[src/rtl/add_err_pkg.sv]
// rtl/add_err_pkg.sv - shared widths, error type and saturating adder for add_err_monitor
package add_err_pkg;

   localparam int W_DEF     = 12;
   localparam int CNT_W_DEF = 32;
   localparam int ACC_W_DEF = 48;

   // Widest statistic the saturating adder can serve (sse is 2*ACC_W bits).
   localparam int SAT_W = 128;

   // Signed error (approx - exact) at the default operand width.
   typedef logic signed [W_DEF+1:0] err_t;

   // Adds two zero-extended values and clamps the result at the all-ones
   // value of a w-bit field; ovf reports that the clamp was applied.
   function automatic logic [SAT_W-1:0] sat_add(
      input  logic [SAT_W-1:0] a,
      input  logic [SAT_W-1:0] b,
      input  int               w,
      output logic             ovf
   );
      logic [SAT_W:0] sum;
      logic [SAT_W:0] max;
      sum = {1'b0, a} + {1'b0, b};
      if (w >= SAT_W) begin
         max = {1'b0, {SAT_W{1'b1}}};
      end else begin
         max = ((SAT_W+1)'(1) << w) - (SAT_W+1)'(1);
      end
      ovf     = (sum > max);
      sat_add = ovf ? max[SAT_W-1:0] : sum[SAT_W-1:0];
   endfunction

endpackage

[src/rtl/add_err_absdiff.sv]
// rtl/add_err_absdiff.sv - combinational signed difference and absolute error
//
// Ports:
//   exact_i  [W:0]    exact sum a+b
//   approx_i [W:0]    approximate sum under test
//   diff_o   [W+1:0]  two's-complement approx - exact
//   abs_o    [W:0]    |approx - exact|
module add_err_absdiff
   import add_err_pkg::*;
#(
   parameter int W = W_DEF
) (
   input  logic [W:0]   exact_i,
   input  logic [W:0]   approx_i,
   output logic [W+1:0] diff_o,
   output logic [W:0]   abs_o
);

   assign diff_o = {1'b0, approx_i} - {1'b0, exact_i};

   // Subtract in the non-negative direction so the magnitude never needs
   // the extra sign bit.
   assign abs_o = (exact_i > approx_i) ? (exact_i - approx_i)
                                       : (approx_i - exact_i);

endmodule

[src/rtl/add_err_monitor.sv]
// rtl/add_err_monitor.sv - streaming error-statistics monitor for approximate adders
//
// Optional feature macro: ADD_ERR_MON_MSE_EN (adds sse output and squarer).
//
// Ports:
//   clk, rst_n           clock (rising edge), asynchronous active-low reset
//   in_valid / in_ready  sample handshake; in_ready = !clear, 0 in reset
//   in_a, in_b [W-1:0]   operands
//   in_o [W:0]           approximate sum under test
//   clear                one-cycle pulse: zero statistics, flush pipeline
//   sample_cnt, err_cnt  samples retired / samples with nonzero error
//   wce [W:0]            worst-case absolute error
//   sae [ACC_W-1:0]      sum of absolute errors
//   last_err [W+1:0]     signed error of most recently retired sample
//   busy                 a sample is in flight
//   sat                  sticky saturation flag
//   sse [2*ACC_W-1:0]    sum of squared errors (ADD_ERR_MON_MSE_EN only)
module add_err_monitor
   import add_err_pkg::*;
#(
   parameter int W     = W_DEF,
   parameter int CNT_W = CNT_W_DEF,
   parameter int ACC_W = ACC_W_DEF
) (
   input  logic             clk,
   input  logic             rst_n,
   input  logic             in_valid,
   output logic             in_ready,
   input  logic [W-1:0]     in_a,
   input  logic [W-1:0]     in_b,
   input  logic [W:0]       in_o,
   input  logic             clear,
   output logic [CNT_W-1:0] sample_cnt,
   output logic [CNT_W-1:0] err_cnt,
   output logic [W:0]       wce,
   output logic [ACC_W-1:0] sae,
   output logic [W+1:0]     last_err,
   output logic             busy,
   output logic             sat
`ifdef ADD_ERR_MON_MSE_EN
   ,
   output logic [2*ACC_W-1:0] sse
`endif
);

   logic transfer;

   // stage 1
   logic [W:0] exact_q;
   logic [W:0] o_q;
   logic       v1_q;

   // stage 2
   logic [W+1:0] diff;
   logic [W:0]   abs_err;
   logic [W+1:0] d_q;
   logic [W:0]   e_q;
   logic         v2_q;

   // statistics
   logic [CNT_W-1:0] sample_cnt_q, sample_cnt_d;
   logic [CNT_W-1:0] err_cnt_q,    err_cnt_d;
   logic [W:0]       wce_q,        wce_d;
   logic [ACC_W-1:0] sae_q,        sae_d;
   logic [W+1:0]     last_err_q,   last_err_d;
   logic             sat_q,        sat_d;

   logic ovf_smp;
   logic ovf_err;
   logic ovf_sae;

`ifdef ADD_ERR_MON_MSE_EN
   logic [2*W+1:0]     sq_q;
   logic [2*ACC_W-1:0] sse_q, sse_d;
   logic               ovf_sse;
`endif

   // Reset holds in_ready low even though the clear input may be idle.
   assign in_ready = rst_n & ~clear;
   assign transfer = in_valid & in_ready;

   add_err_absdiff #(
      .W (W)
   ) u_absdiff (
      .exact_i  (exact_q),
      .approx_i (o_q),
      .diff_o   (diff),
      .abs_o    (abs_err)
   );

   always_comb begin
      sample_cnt_d = sample_cnt_q;
      err_cnt_d    = err_cnt_q;
      wce_d        = wce_q;
      sae_d        = sae_q;
      last_err_d   = last_err_q;
      sat_d        = sat_q;
      ovf_smp      = 1'b0;
      ovf_err      = 1'b0;
      ovf_sae      = 1'b0;
`ifdef ADD_ERR_MON_MSE_EN
      sse_d        = sse_q;
      ovf_sse      = 1'b0;
`endif
      if (v2_q) begin
         sample_cnt_d = CNT_W'(sat_add(SAT_W'(sample_cnt_q), SAT_W'(1), CNT_W, ovf_smp));
         err_cnt_d    = CNT_W'(sat_add(SAT_W'(err_cnt_q), SAT_W'(e_q != '0), CNT_W, ovf_err));
         sae_d        = ACC_W'(sat_add(SAT_W'(sae_q), SAT_W'(e_q), ACC_W, ovf_sae));
         wce_d        = (e_q > wce_q) ? e_q : wce_q;
         last_err_d   = d_q;
`ifdef ADD_ERR_MON_MSE_EN
         sse_d        = (2*ACC_W)'(sat_add(SAT_W'(sse_q), SAT_W'(sq_q), 2*ACC_W, ovf_sse));
         sat_d        = sat_q | ovf_smp | ovf_err | ovf_sae | ovf_sse;
`else
         sat_d        = sat_q | ovf_smp | ovf_err | ovf_sae;
`endif
      end
   end

   always_ff @(posedge clk or negedge rst_n) begin
      if (!rst_n) begin
         exact_q      <= '0;
         o_q          <= '0;
         v1_q         <= 1'b0;
         d_q          <= '0;
         e_q          <= '0;
         v2_q         <= 1'b0;
         sample_cnt_q <= '0;
         err_cnt_q    <= '0;
         wce_q        <= '0;
         sae_q        <= '0;
         last_err_q   <= '0;
         sat_q        <= 1'b0;
`ifdef ADD_ERR_MON_MSE_EN
         sq_q         <= '0;
         sse_q        <= '0;
`endif
      end else begin
         if (transfer) begin
            exact_q <= {1'b0, in_a} + {1'b0, in_b};
            o_q     <= in_o;
         end
         if (v1_q) begin
            d_q  <= diff;
            e_q  <= abs_err;
`ifdef ADD_ERR_MON_MSE_EN
            sq_q <= (2*W+2)'(abs_err) * (2*W+2)'(abs_err);
`endif
         end
         // clear wins over a retire landing on the same edge.
         if (clear) begin
            v1_q         <= 1'b0;
            v2_q         <= 1'b0;
            sample_cnt_q <= '0;
            err_cnt_q    <= '0;
            wce_q        <= '0;
            sae_q        <= '0;
            last_err_q   <= '0;
            sat_q        <= 1'b0;
`ifdef ADD_ERR_MON_MSE_EN
            sse_q        <= '0;
`endif
         end else begin
            v1_q         <= transfer;
            v2_q         <= v1_q;
            sample_cnt_q <= sample_cnt_d;
            err_cnt_q    <= err_cnt_d;
            wce_q        <= wce_d;
            sae_q        <= sae_d;
            last_err_q   <= last_err_d;
            sat_q        <= sat_d;
`ifdef ADD_ERR_MON_MSE_EN
            sse_q        <= sse_d;
`endif
         end
      end
   end

   assign sample_cnt = sample_cnt_q;
   assign err_cnt    = err_cnt_q;
   assign wce        = wce_q;
   assign sae        = sae_q;
   assign last_err   = last_err_q;
   assign busy       = v1_q | v2_q;
   assign sat        = sat_q;
`ifdef ADD_ERR_MON_MSE_EN
   assign sse        = sse_q;
`endif

endmodule

[config.mk]
export PLATFORM = ihp-sg13g2
export DESIGN_NAME = add_err_monitor
export DESIGN_NICKNAME = d
export VERILOG_FILES = /design/src/rtl/add_err_pkg.sv /design/src/rtl/add_err_absdiff.sv /design/src/rtl/add_err_monitor.sv
export SDC_FILE = /design/constraint.sdc
export NUM_CORES = 1
export LEC_CHECK = 0
export BUFFER_PORTS_ARGS = -buffer_cell sg13g2_buf_2
export CORE_ASPECT_RATIO = 0.7
export CORE_MARGIN = 24
export CORE_UTILIZATION = 55
export CTS_BUF_LIST = sg13g2_buf_8
export CTS_CLUSTER_SIZE = 6
export DETAILED_ROUTE_END_ITERATION = 10
export HOLD_SLACK_MARGIN = 0.02
export PLACE_DENSITY = 0.81
export RECOVER_POWER = 25
export SYNTH_ARGS = -nofsm -noshare
export SYNTH_HDL_FRONTEND = slang
export SYNTH_HIERARCHICAL = 1
export SYNTH_SLANG_ARGS = --single-unit
[constraint.sdc]
create_clock -name clk -period 4 [get_ports clk]
set_clock_uncertainty 0.1 [all_clocks]
set_input_delay 0.6 -clock clk [delete_from_list [all_inputs] [get_ports clk]]
set_output_delay 0.6 -clock clk [all_outputs]
set_load 0.005 [all_outputs]
==> results of run 1 <==
==> cells in the mapped netlist (16+ instances only) <==
master / instances / area, um2
nand2_1: 135 / 980
and2_1: 58 / 526
nand3_1: 52 / 472
a21o_1: 20 / 254
inv_1: 68 / 370
xor2_1: 22 / 319
nor2b_1: 32 / 290
o21ai_1: 93 / 844
a221oi_1: 34 / 494
buf_1: 56 / 406
a21oi_1: 116 / 1050
nor4_1: 16 / 174
mux2_1: 46 / 835
nor2_1: 111 / 806
nor3_1: 67 / 608
and3_1: 16 / 203
nand4_1: 21 / 229
dfrbpq_1: 195 / 9550
and4_1: 29 / 421
nand2b_1: 40 / 363
xnor2_1: 45 / 653
==> power by group through the flow <==
stage	clock network (mW)	logic (mW)	registers, mW
4_1_cts	1.45	0.998	3.06
5_1_grt	1.52	1.11	3.09
2_1_floorplan	0	0.838	3.00
3_5_place_dp	0	0.994	3.08
6_report	1.45	1.01	3.07
3_3_place_gp	0	0.956	3.08
==> kinds of logic (layout without fill, tap and decap cells) <==
group / count (synthesis) / count (layout) / synth area share (%)
AO/OA/AOI/OAI: 271 / 271 / 13.0
multiplexers: 47 / 47 / 4.07
buffers and inverters: 157 / 406 / 6.52
flip-flops: 195 / 195 / 45.5
XOR/XNOR: 67 / 67 / 4.63
AND/OR/NAND/NOR: 611 / 611 / 26.3
==> cell type report <==
cell class,instances,area (um2)
Timing Repair Buffer,285,2290
Clock buffer,49,1160
Multi-Input combinational cell,996,10100
Clock inverter,3,16.3
Inverter,69,377
Fill cell,1936,13600
Sequential cell,195,9550
==> stage by stage <==
step | instances | cell area (um2)
floorplan | 1348 | 21000
global placement | 1545 | 22400
detailed placement | 1545 | 22400
CTS | 1597 | 23600
global route | 1597 | 23500
finish | 1597 | 23500
==> layer usage <==
metal   wire length, um  share of wire [%]
Metal2            22600                 49
Metal5                0                  0
Metal4             1400                3.0
Metal3            22500                 48
==> flip-flops by register name, summed over array words and instances, names as in the netlist <==
signal	count
sae	48
err_cnt	32
sample_cnt	32
d_q	14
last_err	14
e_q	13
exact_q	13
o_q	13
wce	13
sat	1
v1_q	1
v2_q	1
==> worst min path at each step <==
stage                                   end  slack (ns)  depth (start not counted)
detailed placement      sae[29]$_DFFE_PN0P_        0.19                          2
CTS                     sae[29]$_DFFE_PN0P_        0.20                          2
global route        err_cnt[10]$_DFFE_PN0P_        0.22                          2
floorplan                   sat$_DFFE_PN0P_        0.17                          2
global placement            sat$_DFFE_PN0P_        0.18                          2
finish              err_cnt[15]$_DFFE_PN0P_        0.20                          2
==> critical path: stages (launching register included) <==
cell and delay, ns:
dfrbpq_1 0.19, nor2b_1 0.09, buf_1 0.15, a221oi_1 0.19
nand4_1 0.32, a21oi_2 0.20, a221oi_1 0.16, a221oi_1 0.44
buf_1 0.24, mux2_1 0.21, a221oi_1 0.17, xor2_1 0.16
mux2_1 0.12
==> flow_summary_export.csv, run 1 <==
group,metric,value,unit
outcome,outcome,"finished with violations",
outcome,violations,"max-fanout violations",
sta,setup_tns,0,ns
drt,drt_pass1_iterations,4,
sta,drv_fanout,1,
cells_and_area,n_antenna_cell,0,
clock_tree,clk_latency,0.31,ns
clock_tree,clock-sinks,195,
placement,io_buffers,182,
clock_tree,cts_setup_buffers,0,
synthesis,ys_ff_latch,195,
drt,wire_per_inst,29.1,um
power,p_clk_share,26.2,%
global_routing,grt_usage,9.99,%
global_routing,grt.busiest_layer,"Metal2",
critical_path,rr_worst_depth,12,
critical_path,worstSetupPathType,"reg2reg",
cells_and_area,drive_above_1_share,12.0,%
clock_tree,cts_root_buf,"buf_8",
placement,dp_slack,1.23,ns
hold_path,min_from,"err_cnt[15]$_DFFE_PN0P_",
clock_tree,cts_tree,"done",
synthesis,ys_dominant_reg_cell,"dfrbpq_1",
sta,setup_slack,1.13,ns
clock_tree,numCtsBuffers,49,
drt,viasPerCell,6.59,
placement,finalWeightedCongestion,0.555,
power,pwr-share-comb,18.3,%
die,dieArea,59500,um2
synthesis,syn-num-nets,1389,
power,vdd_drop_max,3.86,mV
die,row_count,42,
die,die_y,211,um
power,power,5.52,mW
synthesis,syn_area_per_cell,15.6,um2
critical_path,critical_path.max_fanout,8,
clock_tree,clockBufferDepth,3,
sta,fmax,349,MHz
drt,vias,10500,
critical_path,regToRegSetupSlack,1.13,ns
sta,slew_violations,0,
clock_tree,cts_resized,0,
critical_path,cp-end-kind,"flip-flop",
power,power_density,235,nW/um2
die,initial_core_util,56.7,%
power,switching_share,23.1,%
power,seq_power_share,55.5,%
global_routing,grt_pass1_vias,10700,
flow_run,drv_cap,0,
drt,wl,46.5,mm
synthesis,synth.distinct_cells,41,
power,switchingPower,1.27,mW
synthesis,syn_area,21000,um2
sta,rsz0062_at_grt,"false",
sta,hold-worst-slack,0.196,ns
drt,ant_nets,0,
sta,hold_viol_final,0,
placement,dp_hpwl,37.1,mm
synthesis,ys.warnings.count,4,
synthesis,synth_cells,1348,
global_routing,grtUsagemetal3,17.6,%
critical_path,cp-endpoint,"e_q[7]$_DFFE_PN0P_",
cells_and_area,final_common_cell,"dfrbpq_1",
critical_path,critPathArrivalTime,2.95,ns
cells_and_area,final_nets,1637,
die,design.core.area,37000,um2
sta,setup_viol,0,
global_routing,overflow,0,
critical_path,crit_start,"exact_q[0]$_DFFE_PN0P_",
sta,period_needed,2.87,ns
cells_and_area,final_core_util,63.4,%
global_routing,grt_pass1_wl,71.6,mm
cells_and_area,final_cell_mix,"dfrbpq_1 (195), buf_1 (161), nand2_1 (135), buf_2 (124), a21oi_1 (116)",
drt,drt_iter0_markers,637,
die,tapCellCount,0,
clock_tree,h-tree-depth,5,
clock_tree,hold_buffers,0,
global_routing,grt_max_degree,17,
sta,tightest_slew,0.449,ns
power,power.static_leakage,964,nW
hold_path,hp-class,"reg2reg",
critical_path,r2r_start,"exact_q[0]$_DFFE_PN0P_",
drt,drc,0,
clock_tree,path_clk_slew,0.03,ns
die,fp.dieW,282,um
global_routing,use_metal4,0,%
power,p_int,4.25,mW
sta,slew-limit-headroom,82.1,%
synthesis,yosysSeqAreaShare,45.5,%
global_routing,antenna_found_initial,0,
global_routing,globalRoutemetal2Util,22.9,%
sta,timing.final.crit_share,71.6,%
critical_path,cp-start-kind,"flip-flop",
cells_and_area,area_growth,11.8,%
critical_path,r2r-end,"e_q[7]$_DFFE_PN0P_",
critical_path,required,4.08,ns
die,boundaryPins,183,
(Power assumes the default switching activity.)
==> run 2: changes to the inputs <==
Clock period 4 ns to 2.8 ns, I/O delays scaled along.
==> run 2 against run 1 <==
The flow still finishes with violations (max-fanout violations). Design area is 0.32% higher. Clock-buffer cell count stayed put. Power is 43% higher. Combinational power is 42% higher. First-iteration DRC count is 11% higher. Clock power is 43% higher. Worst setup slack worse by 0.83 ns.
==> flow_summary_export.csv, run 2 (synthesized netlist as in run 1, its figures left out) <==
group,metric,value,unit
clock_tree,cts_root_buf,"buf_8",
die,dieArea,59500,um2
critical_path,regToRegSetupSlack,0.31,ns
critical_path,cp_cell_sequence,"nor2b_1 > buf_1 > a22oi_1 > nand4_1 > a21oi_2 > a221oi_1 > a221oi_1 > buf_1 > buf_1 > inv_2 > mux2_1 > xor2_1 > nand2_1 > o21ai_1",
clock_tree,clock-sinks,195,
cells_and_area,drive_above_1_share,13.8,%
die,row_count,42,
clock_tree,hold_buffers,0,
power,vdd_drop_max,4.66,mV
die,design.core.area,37000,um2
clock_tree,path_clk_slew,0.03,ns
critical_path,cp-start-kind,"flip-flop",
critical_path,r2r-end,"e_q[11]$_DFFE_PN0P_",
drt,wl,46.5,mm
placement,dp_slack,0.373,ns
die,boundaryPins,183,
clock_tree,cts_setup_buffers,0,
cells_and_area,area_growth,12.1,%
sta,hold_viol_final,0,
power,power.static_leakage,967,nW
power,power_density,335,nW/um2
cells_and_area,n_antenna_cell,0,
sta,setup_slack,0.305,ns
die,initial_core_util,56.7,%
outcome,violations,"max-fanout violations",
hold_path,hp-class,"reg2reg",
drt,drt_pass1_iterations,4,
cells_and_area,final_core_util,63.6,%
cells_and_area,layout.cells.non_filler,1600,
power,power,7.88,mW
cells_and_area,final_common_cell,"dfrbpq_1",
drt,ant_nets,0,
drt,drt_iter0_markers,709,
critical_path,crit_buf_inv,4,
global_routing,grt_max_degree,17,
outcome,outcome,"finished with violations",
cells_and_area,largest_register_ffs,48,
clock_tree,numCtsBuffers,49,
sta,period_needed,2.49,ns
placement,dp_hpwl,36.9,mm
cells_and_area,final_cell_mix,"dfrbpq_1 (195), buf_2 (153), nand2_1 (135), buf_1 (135), a21oi_1 (116)",
global_routing,antenna_found_initial,0,
sta,rsz0062_at_grt,"false",
sta,fmax,401,MHz
global_routing,grt_pass1_vias,10600,
critical_path,crit_start,"exact_q[0]$_DFFE_PN0P_",
critical_path,rr_worst_depth,14,
placement,placed_cells,1548,
sta,slew-limit-headroom,82.4,%
placement,finalWeightedCongestion,0.564,
sta,setup_tns,0,ns
placement,io_buffers,182,
global_routing,overflow,0,
drt,vias,10500,
drt,viasPerCell,6.57,
critical_path,cpMostUsedCell,"buf_1",
critical_path,cp-endpoint,"e_q[11]$_DFFE_PN0P_",
sta,hold-worst-slack,0.200,ns
critical_path,critPathArrivalTime,2.56,ns
critical_path,cp-end-kind,"flip-flop",
sta,tightest_slew,0.441,ns
placement,placement.cell_area,22400,um2
critical_path,r2r_start,"exact_q[0]$_DFFE_PN0P_",
die,fp.dieW,282,um
cells_and_area,final_cell_area,23500,um2
clock_tree,h-tree-depth,5,
sta,drv_fanout,1,
critical_path,critical_path.max_fanout,8,
drt,drc,0,
clock_tree,clk_latency,0.31,ns
sta,timing.final.crit_share,89.1,%
critical_path,critPathMaxStageDelay,0.29,ns
clock_tree,cts_resized,0,
sta,setup_viol,0,
drt,wire_per_inst,29.0,um
critical_path,worstSetupPathType,"reg2reg",
critical_path,critPathSlowestCell,"nand4_1",
clock_tree,cts_tree,"done",
critical_path,crit_family,"compound AO/OA/AOI/OAI gates",
clock_tree,clockBufferDepth,3,
critical_path,required,2.87,ns
global_routing,grt_usage,9.97,%
sta,slew_violations,0,
flow_run,drv_cap,0,
die,tapCellCount,0,
global_routing,grt_pass1_wl,71.7,mm
critical_path,path_depth,14,
cells_and_area,final_nets,1640,
die,die_y,211,um
run 2: cell types whose count changed in the layout (fill, tap and decap cells not counted):
| cell | change |
|---|---|
| buf_1 | -26 |
| buf_2 | +29 |
run 2: worst min path at each step:
stage | start | end | slack, ns | depth (start not counted)
2_1_floorplan | sat$_DFFE_PN0P_ | sat$_DFFE_PN0P_ | 0.17 | 2
3_3_place_gp | sat$_DFFE_PN0P_ | sat$_DFFE_PN0P_ | 0.17 | 2
3_5_place_dp | sat$_DFFE_PN0P_ | sat$_DFFE_PN0P_ | 0.19 | 2
4_1_cts | in_o[11] | o_q[11]$_DFFE_PN0P_ | 0.17 | 2
5_1_grt | in_o[12] | o_q[12]$_DFFE_PN0P_ | 0.16 | 2
6_report | d_q[12]$_DFFE_PN0P_ | last_err[12]$_DFFE_PN0P_ | 0.20 | 2
run 2: area by class of cell:
class	instances	area [um2]
Fill cell	1921	13500
Multi-Input combinational cell	996	10100
Sequential cell	195	9550
Timing Repair Buffer	288	2370
Clock buffer	49	1160
Inverter	69	377
Clock inverter	3	16.3
run 2: metal layers:
layer,wire length (um),track usage [%]
Metal5,78,0
Metal4,1270,0.0216
Metal3,22500,17.6
Metal2,22600,22.8
run 2: where the power goes:
group | switching (mW) | internal, mW | total [mW]
registers | 0.230 | 4.15 | 4.38
clock network | 0.780 | 1.28 | 2.07
logic | 0.795 | 0.633 | 1.43
total | 1.81 | 6.07 | 7.88
run 2: worst reg2reg max path: stages (launching register included):
cell      delay, ns
dfrbpq_1       0.19
nor2b_1        0.10
buf_1          0.14
a22oi_1        0.10
nand4_1        0.29
a21oi_2        0.19
a221oi_1       0.17
a221oi_1       0.25
buf_1          0.22
buf_1          0.17
inv_2          0.06
mux2_1         0.14
xor2_1         0.11
nand2_1        0.07
o21ai_1        0.05
==> run 3: changes to the inputs <==
Settings changed: ABC_AREA from default to 1.
==> run 3 against run 2 <==
The flow finishes with violations (max-fanout violations, negative setup slack). Routed wire length grew 3.2%. Sequential share of layout area shrank 2.1 points. Via count grew 6.1%. Flip-flop and latch count is the same. Synthesized cell count grew 12%. Clock power is essentially flat. Register-to-register slack lost 0.37 ns. Maximum frequency shrank 13%. Power shrank 3.0%. Die area grew 0.55%. Critical endpoint is now sample_cnt[21]$_DFFE_PN0P_.
==> flow_summary_export.csv, run 3 <==
group,metric,value,unit
clock_tree,path_clk_slew,0.03,ns
cells_and_area,final_cell_mix,"nand2_1 (256), buf_1 (232), dfrbpq_1 (193), inv_1 (191), o21ai_1 (186)",
drt,drt_iter0_markers,550,
cells_and_area,layout.cells.non_filler,1867,
power,vdd_drop_max,24.3,mV
sta,period_needed,2.86,ns
synthesis,ys.warnings.count,4,
cells_and_area,final_cell_area,24900,um2
placement,placed_cells,1742,
drt,drc,0,
die,fp.dieW,282,um
outcome,violations,"max-fanout violations, negative setup slack",
drt,viasPerCell,5.98,
synthesis,synth_cells,1504,
synthesis,ys_ff_latch,195,
die,dieArea,59900,um2
placement,dp_hpwl,36.9,mm
cells_and_area,final_nets,1907,
drt,vias,11200,
sta,hold_viol_final,0,
cells_and_area,fillers,1862,
clock_tree,hold_buffers,0,
sta,drv_fanout,1,
critical_path,worstSetupPathType,"reg2reg",
die,design.core.area,37200,um2
critical_path,critPathSlowestCell,"dfrbpq_1",
hold_path,hp-class,"in2reg",
synthesis,synth.distinct_cells,31,
critical_path,critPathArrivalTime,2.93,ns
sta,hold-worst-slack,0.161,ns
flow_run,drv_cap,0,
synthesis,ys_dominant_reg_cell,"dfrbpq_1",
global_routing,grt_pass1_wl,70.4,mm
power,power.static_leakage,910,nW
outcome,outcome,"finished with violations",
drt,wire_per_inst,25.7,um
cells_and_area,n_antenna_cell,0,
cells_and_area,drive_above_1_share,13.8,%
sta,slew_violations,0,
drt,wl,47.9,mm
die,die_y,212,um
cells_and_area,largest_register_ffs,48,
sta,setup_slack,-0.0600,ns
global_routing,grt_max_degree,17,
sta,rsz0062_at_grt,"true",
placement,dp_slack,-0.0860,ns
drt,drt_pass1_iterations,5,
synthesis,yosys.area.top_type,"dfrbpq_1",
synthesis,netlist_top_cells_count,"nand2_1 (259), dfrbpq_1 (195), inv_1 (189)",
global_routing,grt_usage,9.75,%
synthesis,syn_area,21100,um2
cells_and_area,final_common_cell,"nand2_1",
drt,ant_nets,0,
clock_tree,clockBufferDepth,3,
sta,timing.final.crit_share,102,%
sta,slew-limit-headroom,86.5,%
cells_and_area,multi_input_comb_area,9980,um2
synthesis,syn_area_per_cell,14.1,um2
power,power_density,307,nW/um2
clock_tree,cts_tree,"done",
clock_tree,cts_root_buf,"buf_8",
cells_and_area,area_growth,17.6,%
power,power,7.64,mW
die,tapCellCount,0,
sta,fmax,350,MHz
sta,tightest_slew,0.338,ns
critical_path,required,2.87,ns
placement,finalWeightedCongestion,0.548,
global_routing,overflow,0,
cells_and_area,seq_area,9560,um2
die,row_count,42,
cells_and_area,final_core_util,66.9,%
sta,setup_tns,-0.0600,ns
synthesis,yosysSeqAreaShare,45.2,%
critical_path,cp-start-kind,"flip-flop",
global_routing,grt_pass1_vias,10800,
die,boundaryPins,183,
clock_tree,numCtsBuffers,49,
clock_tree,clock-sinks,195,
placement,placement.cell_area,23100,um2
critical_path,cpMostUsedCell,"buf_1",
critical_path,critPathMaxStageDelay,0.18,ns
clock_tree,clk_latency,0.31,ns
critical_path,cp-end-kind,"flip-flop",
placement,io_buffers,182,
synthesis,syn-num-nets,1545,
global_routing,antenna_found_initial,0,
synthesis,synth_top_area_share,45.2,%
clock_tree,h-tree-depth,5,
sta,setup_viol,1,
synthesis,synth.most_common_cell,"nand2_1",
die,initial_core_util,56.8,%
synthesis,ys_top_cells_by_area,"dfrbpq_1 (45%), nand2_1 (8.9%), o21ai_1 (8.0%)",
critical_path,critical_path.max_fanout,3,
run 3: final timing paths:
path	start	to	slack, ns	cells past startpoint
min in group asynchronous	rst_n	sae[31]$_DFFE_PN0P_	0.43	1
setup reg to reg	sample_cnt[0]$_DFFE_PN0P_	sample_cnt[21]$_DFFE_PN0P_	-0.06	28
hold / removal	clear	sample_cnt[31]$_DFFE_PN0P_	0.16	2
setup / recovery	sample_cnt[0]$_DFFE_PN0P_	sample_cnt[21]$_DFFE_PN0P_	-0.06	28
hold reg to reg	last_err[11]$_DFFE_PN0P_	last_err[11]$_DFFE_PN0P_	0.20	2
max in group asynchronous	rst_n	o_q[1]$_DFFE_PN0P_	0.97	6
run 3: cell families after synthesis:
logic type,count (synthesis),synth area share (%)
multiplexers,22,1.89
AND/OR/NAND/NOR,579,22.5
AO/OA/AOI/OAI,354,16.1
flip-flops,195,45.2
buffers and inverters,260,7.82
XOR/XNOR,94,6.45
run 3: what timing repair did:
| item | CTS | global route |
|---|---|---|
| setup buffers | 5 | 68 |
| pin swaps | 3 | 20 |
| setup endpoints to repair | 49 | 103 |
| gates resized for setup | 1 | 23 |
| hold endpoints to repair | 0 | 0 |
run 3: cell type report:
cell class,instances,area share (%)
inverters,195,4.32
flip-flops and latches,195,38.4
multi-input cells,1049,40.1
clock buffers,49,4.65
clock inverters,3,0.0657
repair buffers,376,12.4
run 3: metal layers:
layer	share of wire [%]	global-route usage [%]	wire length, um
Metal2	50	22.3	24000
Metal3	46	17.1	22100
Metal4	3.8	0	1810
Metal5	0.088	0	42
run 3: critical path, delay by kind of cell (launching register included):
kind            cells  cell delay, ns
simple gates       13            1.26
flops               1            0.18
compound gates      3            0.27
buf+inv            12            0.92
run 3: where the power goes:
group	switching, mW	internal [mW]
clock network	0.780	1.29
registers	0.136	4.13
logic	0.805	0.499
total	1.72	5.92
